`src/rtl/mrsc_decoder.sv`:
```
// mrsc_decoder: three-stage pipelined decoder for the 32-bit MRSC codeword.
// Recovers 16 data bits, corrects single-row data errors and single check-bit
// errors, flags everything else as uncorrectable, and keeps saturating
// corrected/uncorrectable counters. Valid/ready handshake on both sides.
module mrsc_decoder #(
  parameter int CNT_W = 16
) (
  input  logic             clk,
  input  logic             rst_n,
  input  logic             in_valid,
  output logic             in_ready,
  input  logic [0:31]      code_in,
  output logic             out_valid,
  input  logic             out_ready,
  output logic [0:15]      data_out,
  output logic [1:0]       err_status,
  output logic [CNT_W-1:0] cnt_corr,
  output logic [CNT_W-1:0] cnt_uncorr,
  input  logic             clr_cnt
);

  localparam logic [1:0] ST_CLEAN  = 2'b00;
  localparam logic [1:0] ST_CORR   = 2'b01;
  localparam logic [1:0] ST_UNCORR = 2'b10;

  localparam logic [CNT_W-1:0] CNT_MAX = {CNT_W{1'b1}};
  localparam logic [CNT_W-1:0] CNT_ONE = {{(CNT_W-1){1'b0}}, 1'b1};

  // XOR-reduction of a 4-bit group (one parity equation)
  function automatic logic xor4(input logic [3:0] v);
    return ^v;
  endfunction

  // True when exactly one bit of v is set
  function automatic logic onehot8(input logic [7:0] v);
    return (v != 8'h00) && ((v & (v - 8'h01)) == 8'h00);
  endfunction

  // Pipeline state
  logic             adv_s;
  logic             v1_r;
  logic [0:31]      code1_r;
  logic             v2_r;
  logic [15:0]      raw2_r;
  logic [3:0]       sp2_r;
  logic [3:0]       fix2_r;
  logic [1:0]       st2_r;

  // Stage-2 combinational decode of the stage-1 codeword
  logic [3:0][3:0]  d_s;
  logic [3:0][1:0]  sc_s;
  logic [3:0]       p_s;
  logic [3:0]       sp_s;
  logic [3:0]       sd_s;
  logic [3:0]       row_nz_s;
  logic [1:0]       sel_sc_s;
  logic [3:0]       pred_s;
  logic [1:0]       st_s;
  logic [3:0]       fix_s;

  // Stage-3 combinational correction
  logic [3:0]       emask_s;
  logic [15:0]      corr_s;

  // A stage moves only when the output register is free or being drained
  assign adv_s    = !out_valid || out_ready;
  assign in_ready = adv_s;

  // Syndrome generation and error classification for the word in stage 1
  always_comb begin
    d_s      = '0;
    sc_s     = '0;
    p_s      = '0;
    sp_s     = '0;
    sd_s     = '0;
    row_nz_s = '0;
    sel_sc_s = 2'b00;
    pred_s   = '0;
    st_s     = ST_UNCORR;
    fix_s    = 4'h0;
    for (int r = 0; r < 4; r++) begin
      for (int k = 0; k < 4; k++) begin
        d_s[r][k] = code1_r[8*r+k];
      end
      sc_s[r][0]  = code1_r[8*r+6] ^ d_s[r][0] ^ d_s[r][2];
      sc_s[r][1]  = code1_r[8*r+7] ^ d_s[r][1] ^ d_s[r][3];
      row_nz_s[r] = |sc_s[r];
      sel_sc_s    = sel_sc_s | (row_nz_s[r] ? sc_s[r] : 2'b00);
    end
    // Column parity bits live in the pair slots of rows 2 and 3
    p_s[0] = code1_r[20];
    p_s[1] = code1_r[28];
    p_s[2] = code1_r[21];
    p_s[3] = code1_r[29];
    for (int k = 0; k < 4; k++) begin
      sp_s[k] = p_s[k] ^ xor4({d_s[0][k], d_s[1][k], d_s[2][k], d_s[3][k]});
    end
    // Diagonal bits live in the pair slots of rows 0 and 1
    sd_s[0] = code1_r[4]  ^ xor4({d_s[0][0], d_s[1][1], d_s[2][0], d_s[3][1]});
    sd_s[1] = code1_r[12] ^ xor4({d_s[0][1], d_s[1][0], d_s[2][1], d_s[3][0]});
    sd_s[2] = code1_r[5]  ^ xor4({d_s[0][2], d_s[1][3], d_s[2][2], d_s[3][3]});
    sd_s[3] = code1_r[13] ^ xor4({d_s[0][3], d_s[1][2], d_s[2][3], d_s[3][2]});
    // Odd rows see the diagonal pattern with neighbouring columns swapped
    if (row_nz_s[1] || row_nz_s[3]) begin
      pred_s = {sp_s[2], sp_s[3], sp_s[0], sp_s[1]};
    end else begin
      pred_s = sp_s;
    end
    if ((row_nz_s == 4'h0) && (sp_s == 4'h0) && (sd_s == 4'h0)) begin
      st_s = ST_CLEAN;
    end else if (onehot8({4'h0, row_nz_s}) && (sp_s == 4'h0) && (sd_s == 4'h0)) begin
      st_s = ST_CORR;
    end else if (onehot8({4'h0, row_nz_s}) &&
                 (sel_sc_s[0] == (sp_s[0] ^ sp_s[2])) &&
                 (sel_sc_s[1] == (sp_s[1] ^ sp_s[3])) &&
                 (sd_s == pred_s)) begin
      st_s  = ST_CORR;
      fix_s = row_nz_s;
    end else if ((row_nz_s == 4'h0) && onehot8({sp_s, sd_s})) begin
      st_s = ST_CORR;
    end else begin
      st_s = ST_UNCORR;
    end
  end

  // Apply the registered flip vector to the selected row (row 0 is the MSB nibble)
  always_comb begin
    emask_s = {sp2_r[0], sp2_r[1], sp2_r[2], sp2_r[3]};
    corr_s  = raw2_r ^ {(fix2_r[0] ? emask_s : 4'h0),
                        (fix2_r[1] ? emask_s : 4'h0),
                        (fix2_r[2] ? emask_s : 4'h0),
                        (fix2_r[3] ? emask_s : 4'h0)};
  end

  // Stage 1: capture the incoming codeword
  always_ff @(posedge clk or negedge rst_n) begin
    if (!rst_n) begin
      v1_r    <= 1'b0;
      code1_r <= 32'h0000_0000;
    end else if (adv_s) begin
      v1_r    <= in_valid;
      code1_r <= code_in;
    end
  end

  // Stage 2: capture syndromes, decision and raw data
  always_ff @(posedge clk or negedge rst_n) begin
    if (!rst_n) begin
      v2_r   <= 1'b0;
      raw2_r <= 16'h0000;
      sp2_r  <= 4'h0;
      fix2_r <= 4'h0;
      st2_r  <= ST_CLEAN;
    end else if (adv_s) begin
      v2_r   <= v1_r;
      raw2_r <= {code1_r[0:3], code1_r[8:11], code1_r[16:19], code1_r[24:27]};
      sp2_r  <= sp_s;
      fix2_r <= fix_s;
      st2_r  <= st_s;
    end
  end

  // Stage 3: registered outputs
  always_ff @(posedge clk or negedge rst_n) begin
    if (!rst_n) begin
      out_valid  <= 1'b0;
      data_out   <= 16'h0000;
      err_status <= ST_CLEAN;
    end else if (adv_s) begin
      out_valid  <= v2_r;
      data_out   <= corr_s;
      err_status <= st2_r;
    end
  end

  // Saturating statistics, counted on output acceptance; clear has priority
  always_ff @(posedge clk or negedge rst_n) begin
    if (!rst_n) begin
      cnt_corr   <= '0;
      cnt_uncorr <= '0;
    end else if (clr_cnt) begin
      cnt_corr   <= '0;
      cnt_uncorr <= '0;
    end else if (out_valid && out_ready) begin
      case (err_status)
        ST_CORR: begin
          if (cnt_corr != CNT_MAX) cnt_corr <= cnt_corr + CNT_ONE;
        end
        ST_UNCORR: begin
          if (cnt_uncorr != CNT_MAX) cnt_uncorr <= cnt_uncorr + CNT_ONE;
        end
        default: begin
          cnt_corr   <= cnt_corr;
          cnt_uncorr <= cnt_uncorr;
        end
      endcase
    end
  end

endmodule

```
`config.mk`:
```
export PLATFORM = ihp-sg13g2
export DESIGN_NAME = mrsc_decoder
export DESIGN_NICKNAME = d
export VERILOG_FILES = /design/src/rtl/mrsc_decoder.sv
export SDC_FILE = /design/constraint.sdc
export NUM_CORES = 1
export LEC_CHECK = 0
export BUFFER_PORTS_ARGS = -buffer_cell sg13g2_buf_2
export CAP_MARGIN = 10
export CELL_PAD_IN_SITES_DETAIL_PLACEMENT = 1
export CELL_PAD_IN_SITES_GLOBAL_PLACEMENT = 1
export CORE_AREA = 18 18 168 171
export CTS_CLUSTER_SIZE = 5
export DETAILED_ROUTE_END_ITERATION = 7
export DIE_AREA = 0 0 186 189
export GPL_ROUTABILITY_DRIVEN = 0
export PLACE_DENSITY_LB_ADDON = 0.1
export SLEW_MARGIN = 20
export SYNTH_ARGS = -nofsm -noshare
export SYNTH_HDL_FRONTEND = slang
export SYNTH_SLANG_ARGS = --single-unit
```
`constraint.sdc`:
```
create_clock -name clk -period 3.9 [get_ports clk]
set_input_delay 0.195 -clock clk [delete_from_list [all_inputs] [get_ports clk]]
set_output_delay 0.195 -clock clk [all_outputs]
set_load 0.02 [all_outputs]
```
Word-level counts from Yosys, hierarchy flattened
Cells that the tools add are included.
Operators by class
  multipliers: 0
  bitwise gates (word level): 32
  add/subtract/negate cells: 4
  shift-type cells: 0
  order comparisons: 0
  reductions and logical operators: 40
  equal/unequal tests: 7
  multiplexer cells: 24
  divide/modulo/power cells: 0
Operator list (count)
  $mux 16: 8
  $add 16x1->16 const B: 2
  $mux 4: 8
  $ne 16x16->1 const B: 2
  $reduce_xor 4->1: 8
  $xor 1x1->1: 26
  $logic_not 8->1: 2
  $mux 2: 8
  $xor 16x16->16: 1
  $logic_not 4->1: 3
  $logic_and 1x1->1: 11
  $reduce_bool 2->1: 5
  $and 4x8->8: 1
  $and 8x8->8: 1
  $reduce_bool 8->1: 1
  $reduce_or 2->1: 4
  $sub 8x1->8 const B: 1
  $or 2x2->2: 3
  $reduce_and 3->1: 2
  $sub 4x1->5 const B: 1
  $eq 4x4->1: 1
  $reduce_bool 4->1: 1
  $eq 1x1->1: 2
  $eq 2x1->1 const B: 1
  other kinds (3): 4
Storage, ports and cells
  input bits: 37
  memory bits (writable): 0
  memory bits (read-only): 0
  output and inout bits: 52
  register bits after elaboration: 111
  memories: 0
  latch bits: 0

Longest topological paths before layout
Gate-level depths: netlist of run 1.
  depth after elaboration: 14
  gate-level depth with buffers: 11
  mapped depth without buffers: 9

Worst setup path before layout of run 1
OpenSTA, ideal clock, no wires.
  path kind: reg-to-reg
  start: register code1_r[8] (netlist name)
  end: register st2_r[1]
  setup slack: 2.233 ns
  path buffers: 0
  data arrival time: 1.548 ns
  data required time: 3.781 ns
  cell stages (with the launch flop): 10
  setup time: 0.119 ns
  cell sequence: dfrbpq_1 > xnor2_1 > xnor2_1 > xor2_1 > nand3_1 > mux2_1 > o21ai_1 > a221oi_1 > nor3_2 > a21o_1
On the way
  longest elaborated chain between the ends: 14
RTL lines
  start, declared: RTL line 42  | logic [0:31] code1_r;
  start signal, assigned: RTL line 142  | code1_r <= code_in;
  parallel branches: the longest is 13 deep, another holds $sub 8x1->8
  $mux 2 *: RTL line 109  | if ((row_nz_s == 4'h0) && (sp_s == 4'h0) && (sd_s == 4'h0)) begin
  end signal, assigned: RTL line 159  | st2_r <= st_s;
  end, declared: RTL line 47  | logic [1:0] st2_r;
Mark *: on every way between the ends.
A chain may end at the register's enable or synchronous reset.

Worst setup path in the final report of run 1
  start: register code1_r[25] (netlist name)
  end: register st2_r[1]
On the way
  longest elaborated chain between the ends: 13
RTL lines (RTL line)
  parallel branches: the longest is 12 deep, another holds $sub 8x1->8
  $mux 2 *: 109
Marks and branches as above.

==> results.cfg, run 1 <==
[cts]
cts_sinks = 111
post-cts-setup-buffer-count = 0
worst_skew_pair_latency_ns = 0.30
postCtsResizedCells = 0
clkSlewWorstSetupHoldPaths_ns = 0.03
cts-root-to-sink-buffers = 2
cts_buffers = 17
cts_tree = built
cts.hold.buffers_added = 0
cts-htree-levels = 4
clock_root_buffer = buf_8

[floorplanning]
io_pins = 89
chipHeight_um = 189
floorplan.initialDensity = 0.4402
fp-row-count = 40
placeableCoreArea_um2 = 22640
design.die.area_um2 = 35150
tap_cells = 0
die_w_um = 186

[detailed_routing]
routed_via_density = 6.172
detail_route.wl_per_cell_um = 29.30
antenna_left = 0
drc = 0
detailedRoute.firstPassIterationCount = 4
wl_metal4_um = 174
wirelength_um = 18610
dr_total_vias = 3919
metal3RoutedLength_um = 8358
drt_iter0_markers = 178
wl_metal2_um = 10070

[min_path]
timing.hold.worst.start = clr_cnt
worst_hold_path_type = in2reg
min_to = cnt_corr[0]
worstHoldPathCells = 2

[final_layout]
num_antenna_cells = 0
multiInputGateArea_um2 = 4304
layout.area.seq_um2 = 5438
fin_nets = 673
fillers = 1428
finish.utilization = 0.5131
layout.cells.most_common_list = dfrbpq_1, buf_2, nand2_1
drive_gt1_frac = 0.1732
final_common_cell = dfrbpq_1
areaGrowthSynthToFinish_pct = 16.56

[sta]
finalHoldViolCount = 0
timing_worst_slew_pin_value_ns = 0.3552
slew_headroom = 0.8583
setup_viol = 0
final.hold.worst_slack_ns = 0.05615
fin_skew_ns = 0.002748
rsz0062_at_grt = false
maxSlewViolCount = 0
fanout_violations = 1
total_negative_setup_slack_ns = 0
timing.final.crit_period_ns = 1.948
max_clock_freq_mhz = 513.3
min_period_over_period = 0.4995
finalWorstSetupSlack_ns = 1.952

[synth]
netlist-cell-type-count = 32
synth_seq_area_share = 0.5455
mappedNetlistNets = 548
mappedNetlistArea_um2 = 9968
synthesis_warning_total = 1
postSynthAreaPerCell_um2 = 19.51
synth_top_flop_cell = dfrbpq_1
flip_flop_and_latch_count_after_synthesis = 111
synthCells = 511

[worst_setup_path]
worstSetupStartpoint = code1_r[25]
worstSetupEndpointType = flop
rr_worst_depth = 9
startpoint_type = flop
reg2reg_from = code1_r[25]
critPathRequiredTime_ns = 4.08
crit_arrival_ns = 2.13
worst_path_max_delay_cell = xor2_1
cp_cell_sequence = xnor2_1, xnor2_1, xor2_1, nand3_1, mux2_1, o21ai_1, a221oi_1, nor3_2, a21o_1
worstPathMaxFanout = 5
cp_slowest_stage_delay_ns = 0.27
worst_r2r_endpoint = st2_r[1]
cpMostUsedCell = xnor2_1
setup.worst_path.class = reg2reg
r2r_slack_ns = 1.95

[power_and_ir_drop]
p_clk_frac = 0.246
power.total_mw = 3.782
power_switching_uw = 955.1
sw_frac_of_total = 0.2526
power_leakage_nw = 708.9
cellInternalPower_mw = 2.826
areal_power_density_over_the_cells_nw_per_um2 = 325.5
pwr-share-comb = 0.238
power.sequential.fraction = 0.516
worst_ir_drop_on_vdd_uv = 3854

[global_routing]
grt_util_all_layers = 0.07289
grt_first_pass_wirelength_um = 29480
grt_max_degree = 17
aggregate_global_routing_overflow = 0
grt_pass1_vias = 4285
antenna_violations_before_repair = 0

[status]
status = finished, violations left
violations = fanout limit

[flow_run]
drv.max_cap_violation_count = 0

[placed_design]
port_buffers = 88
hpwlAfterDp_um = 14760
pre_cts_ws_ns = 1.961
cell type report:
class / count / share of cell area
clock buffers: 17 / 0.06449
inverters: 9 / 0.004216
repair buffers: 126 / 0.09244
flip-flops and latches: 111 / 0.4680
multi-input cells: 371 / 0.3704
clock inverters: 1 / 0.0004685
critical path: cells and delay by family (launching register included):
kind	cells	cell delay (ns)
xor gates and xnor gates	3	0.68
AOI/OAI and AO/OA	3	0.38
and+or+nand+nor	2	0.33
DFF	1	0.26
muxes	1	0.19
cells in the mapped netlist (6+ instances only):
cell	n	area share
xnor2_1	47	0.068
nand2_1	58	0.042
nor2_1	46	0.033
inv_1	9	0.0049
dfrbpq_1	111	0.55
nand4_1	11	0.012
xor2_1	45	0.066
buf_1	16	0.012
nand3_1	19	0.017
o21ai_1	30	0.027
mux2_1	52	0.095
a21oi_1	8	0.0073
nor4_1	6	0.0066
and2_1	6	0.0055
nor3_1	10	0.0091
power groups by stage:
stage | logic, mW | registers, mW | clock network [mW]
after floorplan | 0.616 | 1.97 | 0
after CTS | 0.909 | 1.96 | 0.948
final | 0.902 | 1.95 | 0.929
after detailed placement | 0.905 | 1.97 | 0
after global placement | 0.887 | 1.97 | 0
after global routing | 1.00 | 1.98 | 0.989
worst max path at each step:
stage | to | slack, ns
final | st2_r[1] | 1.95
after global routing | fix2_r[3] | 1.80
after CTS | st2_r[1] | 1.94
after detailed placement | st2_r[1] | 1.96
after global placement | st2_r[1] | 2.00
after floorplan | st2_r[1] | 2.23
sequential cells by signal, indices dropped and copies added (netlist names):
name,count
fix2_r,4
v1_r,1
st2_r,2
data_out,16
code1_r,32
sp2_r,4
err_status,2
cnt_corr,16
v2_r,1
raw2_r,16
cnt_uncorr,16
out_valid,1
cell families (layout without fill, tap and decap cells):
| group | Yosys count | count (layout) | synth area share |
|---|---|---|---|
| flops | 111 | 111 | 0.5455 |
| xor+xnor | 92 | 92 | 0.1340 |
| compound gates | 48 | 48 | 0.04750 |
| mux | 54 | 54 | 0.09865 |
| buf+inv | 29 | 153 | 0.02275 |
| simple gates | 177 | 177 | 0.1516 |
layer usage:
metal,vias to the layer above,share of wire,track usage
Metal3,32,0.45,0.1172
Metal1,2081,-,-
Metal4,0,0.0094,0
Metal5,-,0,0
Metal2,1806,0.54,0.1799
metrics by stage:
stage | instances | area (um2)
3_3_place_gp | 617 | 10860
4_1_cts | 635 | 11620
2_1_floorplan | 511 | 9968
6_report | 635 | 11620
3_5_place_dp | 617 | 10860
5_1_grt | 635 | 11620
No activity file was read; power rests on OpenSTA's default activity.
==> run 2, diff against run 1 <==
--- a/config.mk
+++ b/config.mk
@@ -9,10 +9,10 @@
 export CAP_MARGIN = 10
 export CELL_PAD_IN_SITES_DETAIL_PLACEMENT = 1
 export CELL_PAD_IN_SITES_GLOBAL_PLACEMENT = 1
-export CORE_AREA = 18 18 168 171
+export CORE_AREA = 18 18 174 177
 export CTS_CLUSTER_SIZE = 5
 export DETAILED_ROUTE_END_ITERATION = 7
-export DIE_AREA = 0 0 186 189
+export DIE_AREA = 0 0 192 195
 export GPL_ROUTABILITY_DRIVEN = 0
 export PLACE_DENSITY_LB_ADDON = 0.1
 export SLEW_MARGIN = 20
==> constraint.sdc (replaced) <==
create_clock -name clk -period 1.65 [get_ports clk]
set_input_delay 0.0825 -clock clk [delete_from_list [all_inputs] [get_ports clk]]
set_output_delay 0.0825 -clock clk [all_outputs]
set_load 0.02 [all_outputs]
==> run 2 against run 1 <==
Effect of this change: routed wire length rose by 11%; fmax rose by 7.2%; critical path depth up 4; the flow finishes with violations (fanout limit, setup timing); die area up 6.5%; utilization increased by 2.0 points; cell count is 18% higher.
==> results.cfg, run 2 (same netlist as run 1, synthesis figures left out) <==
[status]
status = finished, violations left
violations = fanout limit, setup timing

[cts]
cts_tree = built
cts-htree-levels = 4
worst_skew_pair_latency_ns = 0.31
cts_sinks = 111
clock_root_buffer = buf_8
clkSlewWorstSetupHoldPaths_ns = 0.03
cts-root-to-sink-buffers = 2
cts_buffers = 17

[floorplanning]
chipHeight_um = 195
floorplan.initialDensity = 0.4136
design.die.area_um2 = 37440
placeableCoreArea_um2 = 24100
die_w_um = 192
tap_cells = 0
io_pins = 89
fp-row-count = 41

[final_layout]
fin_cells = 748
num_antenna_cells = 0
multiInputGateArea_um2 = 4353
final_common_cell = dfrbpq_1
registers.top_by_ff_count = code1_r
largest_register_ffs = 32
drive_gt1_frac = 0.1925
layout.cells.most_common_list = dfrbpq_1, buf_2, buf_1
fin_nets = 786
areaGrowthSynthToFinish_pct = 28.90
fillers = 1538
layout.area.seq_um2 = 5449

[sta]
timing.final.crit_period_ns = 1.818
finalWorstSetupSlack_ns = -0.1677
fanout_violations = 1
fin_skew_ns = 0.01087
rsz0062_at_grt = true
min_period_over_period = 1.102
timing_worst_slew_pin_value_ns = 0.2598
setup_viol = 6
max_clock_freq_mhz = 550.1
maxSlewViolCount = 0
slew_headroom = 0.8964
finalHoldViolCount = 0

[detailed_routing]
antenna_left = 0
wirelength_um = 20650
drt_iter0_markers = 201
metal3RoutedLength_um = 9090
drc = 0
wl_metal2_um = 11370
dr_total_vias = 4264
wl_metal4_um = 191
routed_via_density = 5.701
detail_route.wl_per_cell_um = 27.61
detailedRoute.firstPassIterationCount = 4

[global_routing]
antenna_violations_before_repair = 0
aggregate_global_routing_overflow = 0
grt_max_degree = 17
grt_pass1_vias = 4664
grt_util_all_layers = 0.07567
grt_first_pass_wirelength_um = 32340

[worst_setup_path]
startpoint_type = flop
capture_point_of_the_worst_path = fix2_r[1]
worst_path_max_delay_cell = or4_1
worstPathMaxFanout = 5
critical_path.top_delay_family = simple AND/OR/NAND/NOR gates
worst_r2r_endpoint = fix2_r[1]
setup.worst_path.class = reg2reg
worstSetupEndpointType = flop
depth_of_the_critical_timing_path_with_buffers_and_inverters_included = 13
reg2reg_from = code1_r[10]
cp_slowest_stage_delay_ns = 0.23
worstSetupStartpoint = code1_r[10]
rr_worst_depth = 13
critPathRequiredTime_ns = 1.83
r2r_slack_ns = -0.17
cp_cell_sequence = buf_2, xnor2_1, xnor2_1, nor2_2, buf_1, nand2_1, a21oi_1, a221oi_1, buf_2, or4_1, buf_1, nor3_2, a21o_1
timing.critical_path.buf_inv = 4
crit_arrival_ns = 2.00

[power_and_ir_drop]
power_leakage_nw = 727.6
power_switching_mw = 2.422
power.total_mw = 9.489
areal_power_density_over_the_cells_nw_per_um2 = 738.4
power.sequential.fraction = 0.483
pwr-share-comb = 0.284
sw_frac_of_total = 0.2553
cellInternalPower_mw = 7.066
worst_ir_drop_on_vdd_uv = 13750
p_clk_frac = 0.233

[flow_run]
drv.max_cap_violation_count = 0

[placed_design]
port_buffers = 88
hpwlAfterDp_um = 16020
place_inst = 685

[min_path]
worst_hold_path_type = in2reg
[run 2: cell types whose count changed in the layout (fill, tap and decap cells not counted), moves of 2 or more]
cell           before  now
buf_1              38  100
dlygate4sd3_1       0   32
buf_2              88  104
dfrbpq_1          111  105
dfrbpq_2            0    6
nor2_1             46   43
nor2_2              1    4
nor3_1             10    7
nor3_2              1    4
buf_4               0    2
[run 2: power groups by stage]
| stage | registers (mW) | clock network, mW | logic (mW) |
|---|---|---|---|
| floorplan | 4.65 | 0 | 1.46 |
| global placement | 4.62 | 0 | 2.49 |
| detailed placement | 4.63 | 0 | 2.53 |
| CTS | 4.60 | 2.26 | 2.67 |
| global route | 4.64 | 2.35 | 3.00 |
| finish | 4.58 | 2.21 | 2.70 |
[run 2: worst register-to-register path, stage delays in order (launching register included)]
cell	delay, ns
dfrbpq_1	0.19
buf_2	0.09
xnor2_1	0.12
xnor2_1	0.19
nor2_2	0.15
buf_1	0.10
nand2_1	0.11
a21oi_1	0.11
a221oi_1	0.05
buf_2	0.11
or4_1	0.23
buf_1	0.10
nor3_2	0.07
a21o_1	0.08
[run 2: area by class of cell]
class,instances,area share
Sequential cell,111,0.4240
Multi-Input combinational cell,371,0.3387
Timing Repair Buffer,239,0.1747
Clock buffer,17,0.05832
Inverter,9,0.003812
Clock inverter,1,0.0004236
[run 2: how the worst min path moves through the flow]
stage	slack [ns]	from	cells after the start	to
2_1_floorplan	0.18	rst_n	0	cnt_corr[0]
3_3_place_gp	0.27	clr_cnt	2	cnt_uncorr[15]
3_5_place_dp	0.27	code_in[20]	2	code1_r[20]
4_1_cts	0.007	code_in[1]	2	code1_r[1]
5_1_grt	0.006	code_in[1]	2	code1_r[1]
6_report	0.009	code_in[1]	2	code1_r[1]
[run 2: routing by layer]
metal	part of all wire	GRT usage	up-vias
Metal1	-	-	2311
Metal2	0.55	0.1886	1923
Metal3	0.44	0.1201	30
Metal4	0.0092	0.0005813	0
Metal5	0	0	-
[run 2: through the flow]
stage	worst slack, ns	hold WS [ns]	setup TNS [ns]	util	cell area [um2]
after floorplan	0.0002502	0.1795	0	-	9968
after global placement	-0.07024	0.2692	-0.4100	0.4734	11410
after detailed placement	-0.1273	0.2726	-0.6090	0.4734	11410
after CTS	-0.09234	0.006989	-0.3799	0.5306	12790
after global routing	-0.2950	0.005511	-1.528	0.5331	12850
final	-0.1677	0.008587	-0.6890	0.5331	12850
[run 2: timing repair]
action,in CTS,in global routing
setup buffers,9,4
resized for setup,9,9
hold buffers,32,0
hold endpoints to repair,36,0
gates cloned,0,0
endpoints found under the setup margin,6,11
pin swaps,15,5
==> run 3, diff against run 2 <==
--- a/config.mk
+++ b/config.mk
@@ -14,6 +14,8 @@
 export DETAILED_ROUTE_END_ITERATION = 7
 export DIE_AREA = 0 0 192 195
 export GPL_ROUTABILITY_DRIVEN = 0
+export GPL_TIMING_DRIVEN = 0
+export HOLD_SLACK_MARGIN = 0.06
 export PLACE_DENSITY_LB_ADDON = 0.1
 export SLEW_MARGIN = 20
 export SYNTH_ARGS = -nofsm -noshare
==> run 3 against run 2 <==
Effect of this change: the flow still finishes with violations (fanout limit, setup timing); register-to-register slack got worse by 0.03 ns; sequential power about the same; combinational power increased by 7.8%; utilization increased by 0.44 points; cell count increased by 0.27%; setup slack got worse by 0.026 ns; critical endpoint unchanged; highest routed layer is now Metal5.
==> results.cfg, run 3 (same netlist as run 1, synthesis figures left out) <==
[flow_run]
drv.max_cap_violation_count = 0

[sta]
finalWorstSetupSlack_ns = -0.1934
rsz0062_at_grt = true
fanout_violations = 1
min_period_over_period = 1.117
total_negative_setup_slack_ns = -1.051
timing_worst_slew_pin_value_ns = 0.2981
finalHoldViolCount = 0
maxSlewViolCount = 0
setup_viol = 6
max_clock_freq_mhz = 542.5
fin_skew_ns = 0.007234
slew_headroom = 0.8811
timing.final.crit_period_ns = 1.843

[global_routing]
grt_first_pass_wirelength_um = 33100
grt_max_degree = 17
aggregate_global_routing_overflow = 0
grt_util_all_layers = 0.07787
grt_pass1_vias = 4727
antenna_violations_before_repair = 0

[final_layout]
areaGrowthSynthToFinish_pct = 29.98
num_antenna_cells = 0
final_common_cell = buf_2
layout.cells.most_common_list = buf_2, buf_1, dfrbpq_1
largest_register_ffs = 32
fin_nets = 788
drive_gt1_frac = 0.2120
fin_cells = 750
registers.top_by_ff_count = code1_r

[detailed_routing]
wirelength_um = 22140
antenna_left = 0
metal3RoutedLength_um = 9372
dr_total_vias = 4451
drt_iter0_markers = 205
wl_metal4_um = 590
drc = 0
top_signal_layer_used = Metal5
detail_route.wl_per_cell_um = 29.52
routed_via_density = 5.935
wl_metal2_um = 12160
detailedRoute.firstPassIterationCount = 4

[placed_design]
port_buffers = 87
pre_cts_ws_ns = -0.3389
place_inst = 632
hpwlAfterDp_um = 15970

[power_and_ir_drop]
worst_ir_drop_on_vdd_uv = 6667
power_leakage_nw = 723.8
areal_power_density_over_the_cells_nw_per_um2 = 751.8
power.total_mw = 9.741

[cts]
clock_root_buffer = buf_8
worst_skew_pair_latency_ns = 0.30
cts_tree = built
clkSlewWorstSetupHoldPaths_ns = 0.03
cts_buffers = 17
cts_sinks = 111
cts-root-to-sink-buffers = 2
cts-htree-levels = 4

[worst_setup_path]
cp_slowest_stage_delay_ns = 0.32
crit_arrival_ns = 2.03
critical_path.top_delay_family = simple AND/OR/NAND/NOR gates
critPathRequiredTime_ns = 1.83
worstSetupStartpoint = code1_r[10]
setup.worst_path.class = reg2reg
worstSetupEndpointType = flop
worst_path_max_delay_cell = or4_1
cpMostUsedCell = xnor2_1
reg2reg_from = code1_r[10]
rr_worst_depth = 10
startpoint_type = flop
depth_of_the_critical_timing_path_with_buffers_and_inverters_included = 10
worstPathMaxFanout = 8
timing.critical_path.buf_inv = 2
cp_cell_sequence = xor2_1, buf_1, xnor2_1, xnor2_1, buf_4, and2_1, a22oi_1, or4_1, nor3_2, a21o_1

[floorplanning]
io_pins = 89
die_w_um = 192
placeableCoreArea_um2 = 24100
design.die.area_um2 = 37440
chipHeight_um = 195
fp-row-count = 41
tap_cells = 0
floorplan.initialDensity = 0.4136

[status]
status = finished, violations left
violations = fanout limit, setup timing

[min_path]
worst_hold_path_type = in2async
[run 3: cell count changes in the layout (fill, tap and decap cells not counted), sizes merged]
cell	previous run	this run
dlygate4sd3	32	34
[run 3: routing by layer]
metal | vias to the layer above | track usage
Metal3 | 71 | 0.1222
Metal5 | - | 0
Metal4 | 2 | 0.002442
Metal2 | 2064 | 0.1939
Metal1 | 2314 | -
[run 3: worst paths after layout]
check	endpoint	slack, ns
min	cnt_uncorr[6]	0.16
min in group clk	cnt_uncorr[0]	0.17
max	fix2_r[1]	-0.19
min reg2reg	out_valid	0.28
max reg2reg	fix2_r[1]	-0.19
max in group asynchronous	code1_r[17]	0.91
[run 3: where the power goes]
| group | switching, mW | internal, mW |
|---|---|---|
| registers | 0.285 | 4.33 |
| clock network | 0.768 | 1.45 |
| logic | 1.55 | 1.36 |
[run 3: cell type report]
type | instances | area (um2)
clock buffers | 17 | 749.3
plain buffers | 18 | 165.1
flip-flops and latches | 111 | 5463
repair buffers | 223 | 2139
fillers | 1521 | 11150
clock inverters | 1 | 5.443
inverters | 9 | 48.99
multi-input cells | 371 | 4385
[run 3: metrics by stage]
step	utilization	area [um2]	hold WS [ns]
floorplan	-	9968	0.1795
global placement	0.4463	10760	0.2717
detailed placement	0.4566	11000	0.2724
CTS	0.5286	12740	0.1586
global route	0.5376	12960	0.1620
finish	0.5376	12960	0.1562
[run 3: what timing repair did]
action | CTS | global route
endpoints found under the setup margin | 13 | 21
endpoints found under the hold margin | 35 | 0
pin swaps | 33 | 34
setup buffers | 45 | 25
hold buffers | 34 | 0
gates resized for setup | 28 | 11
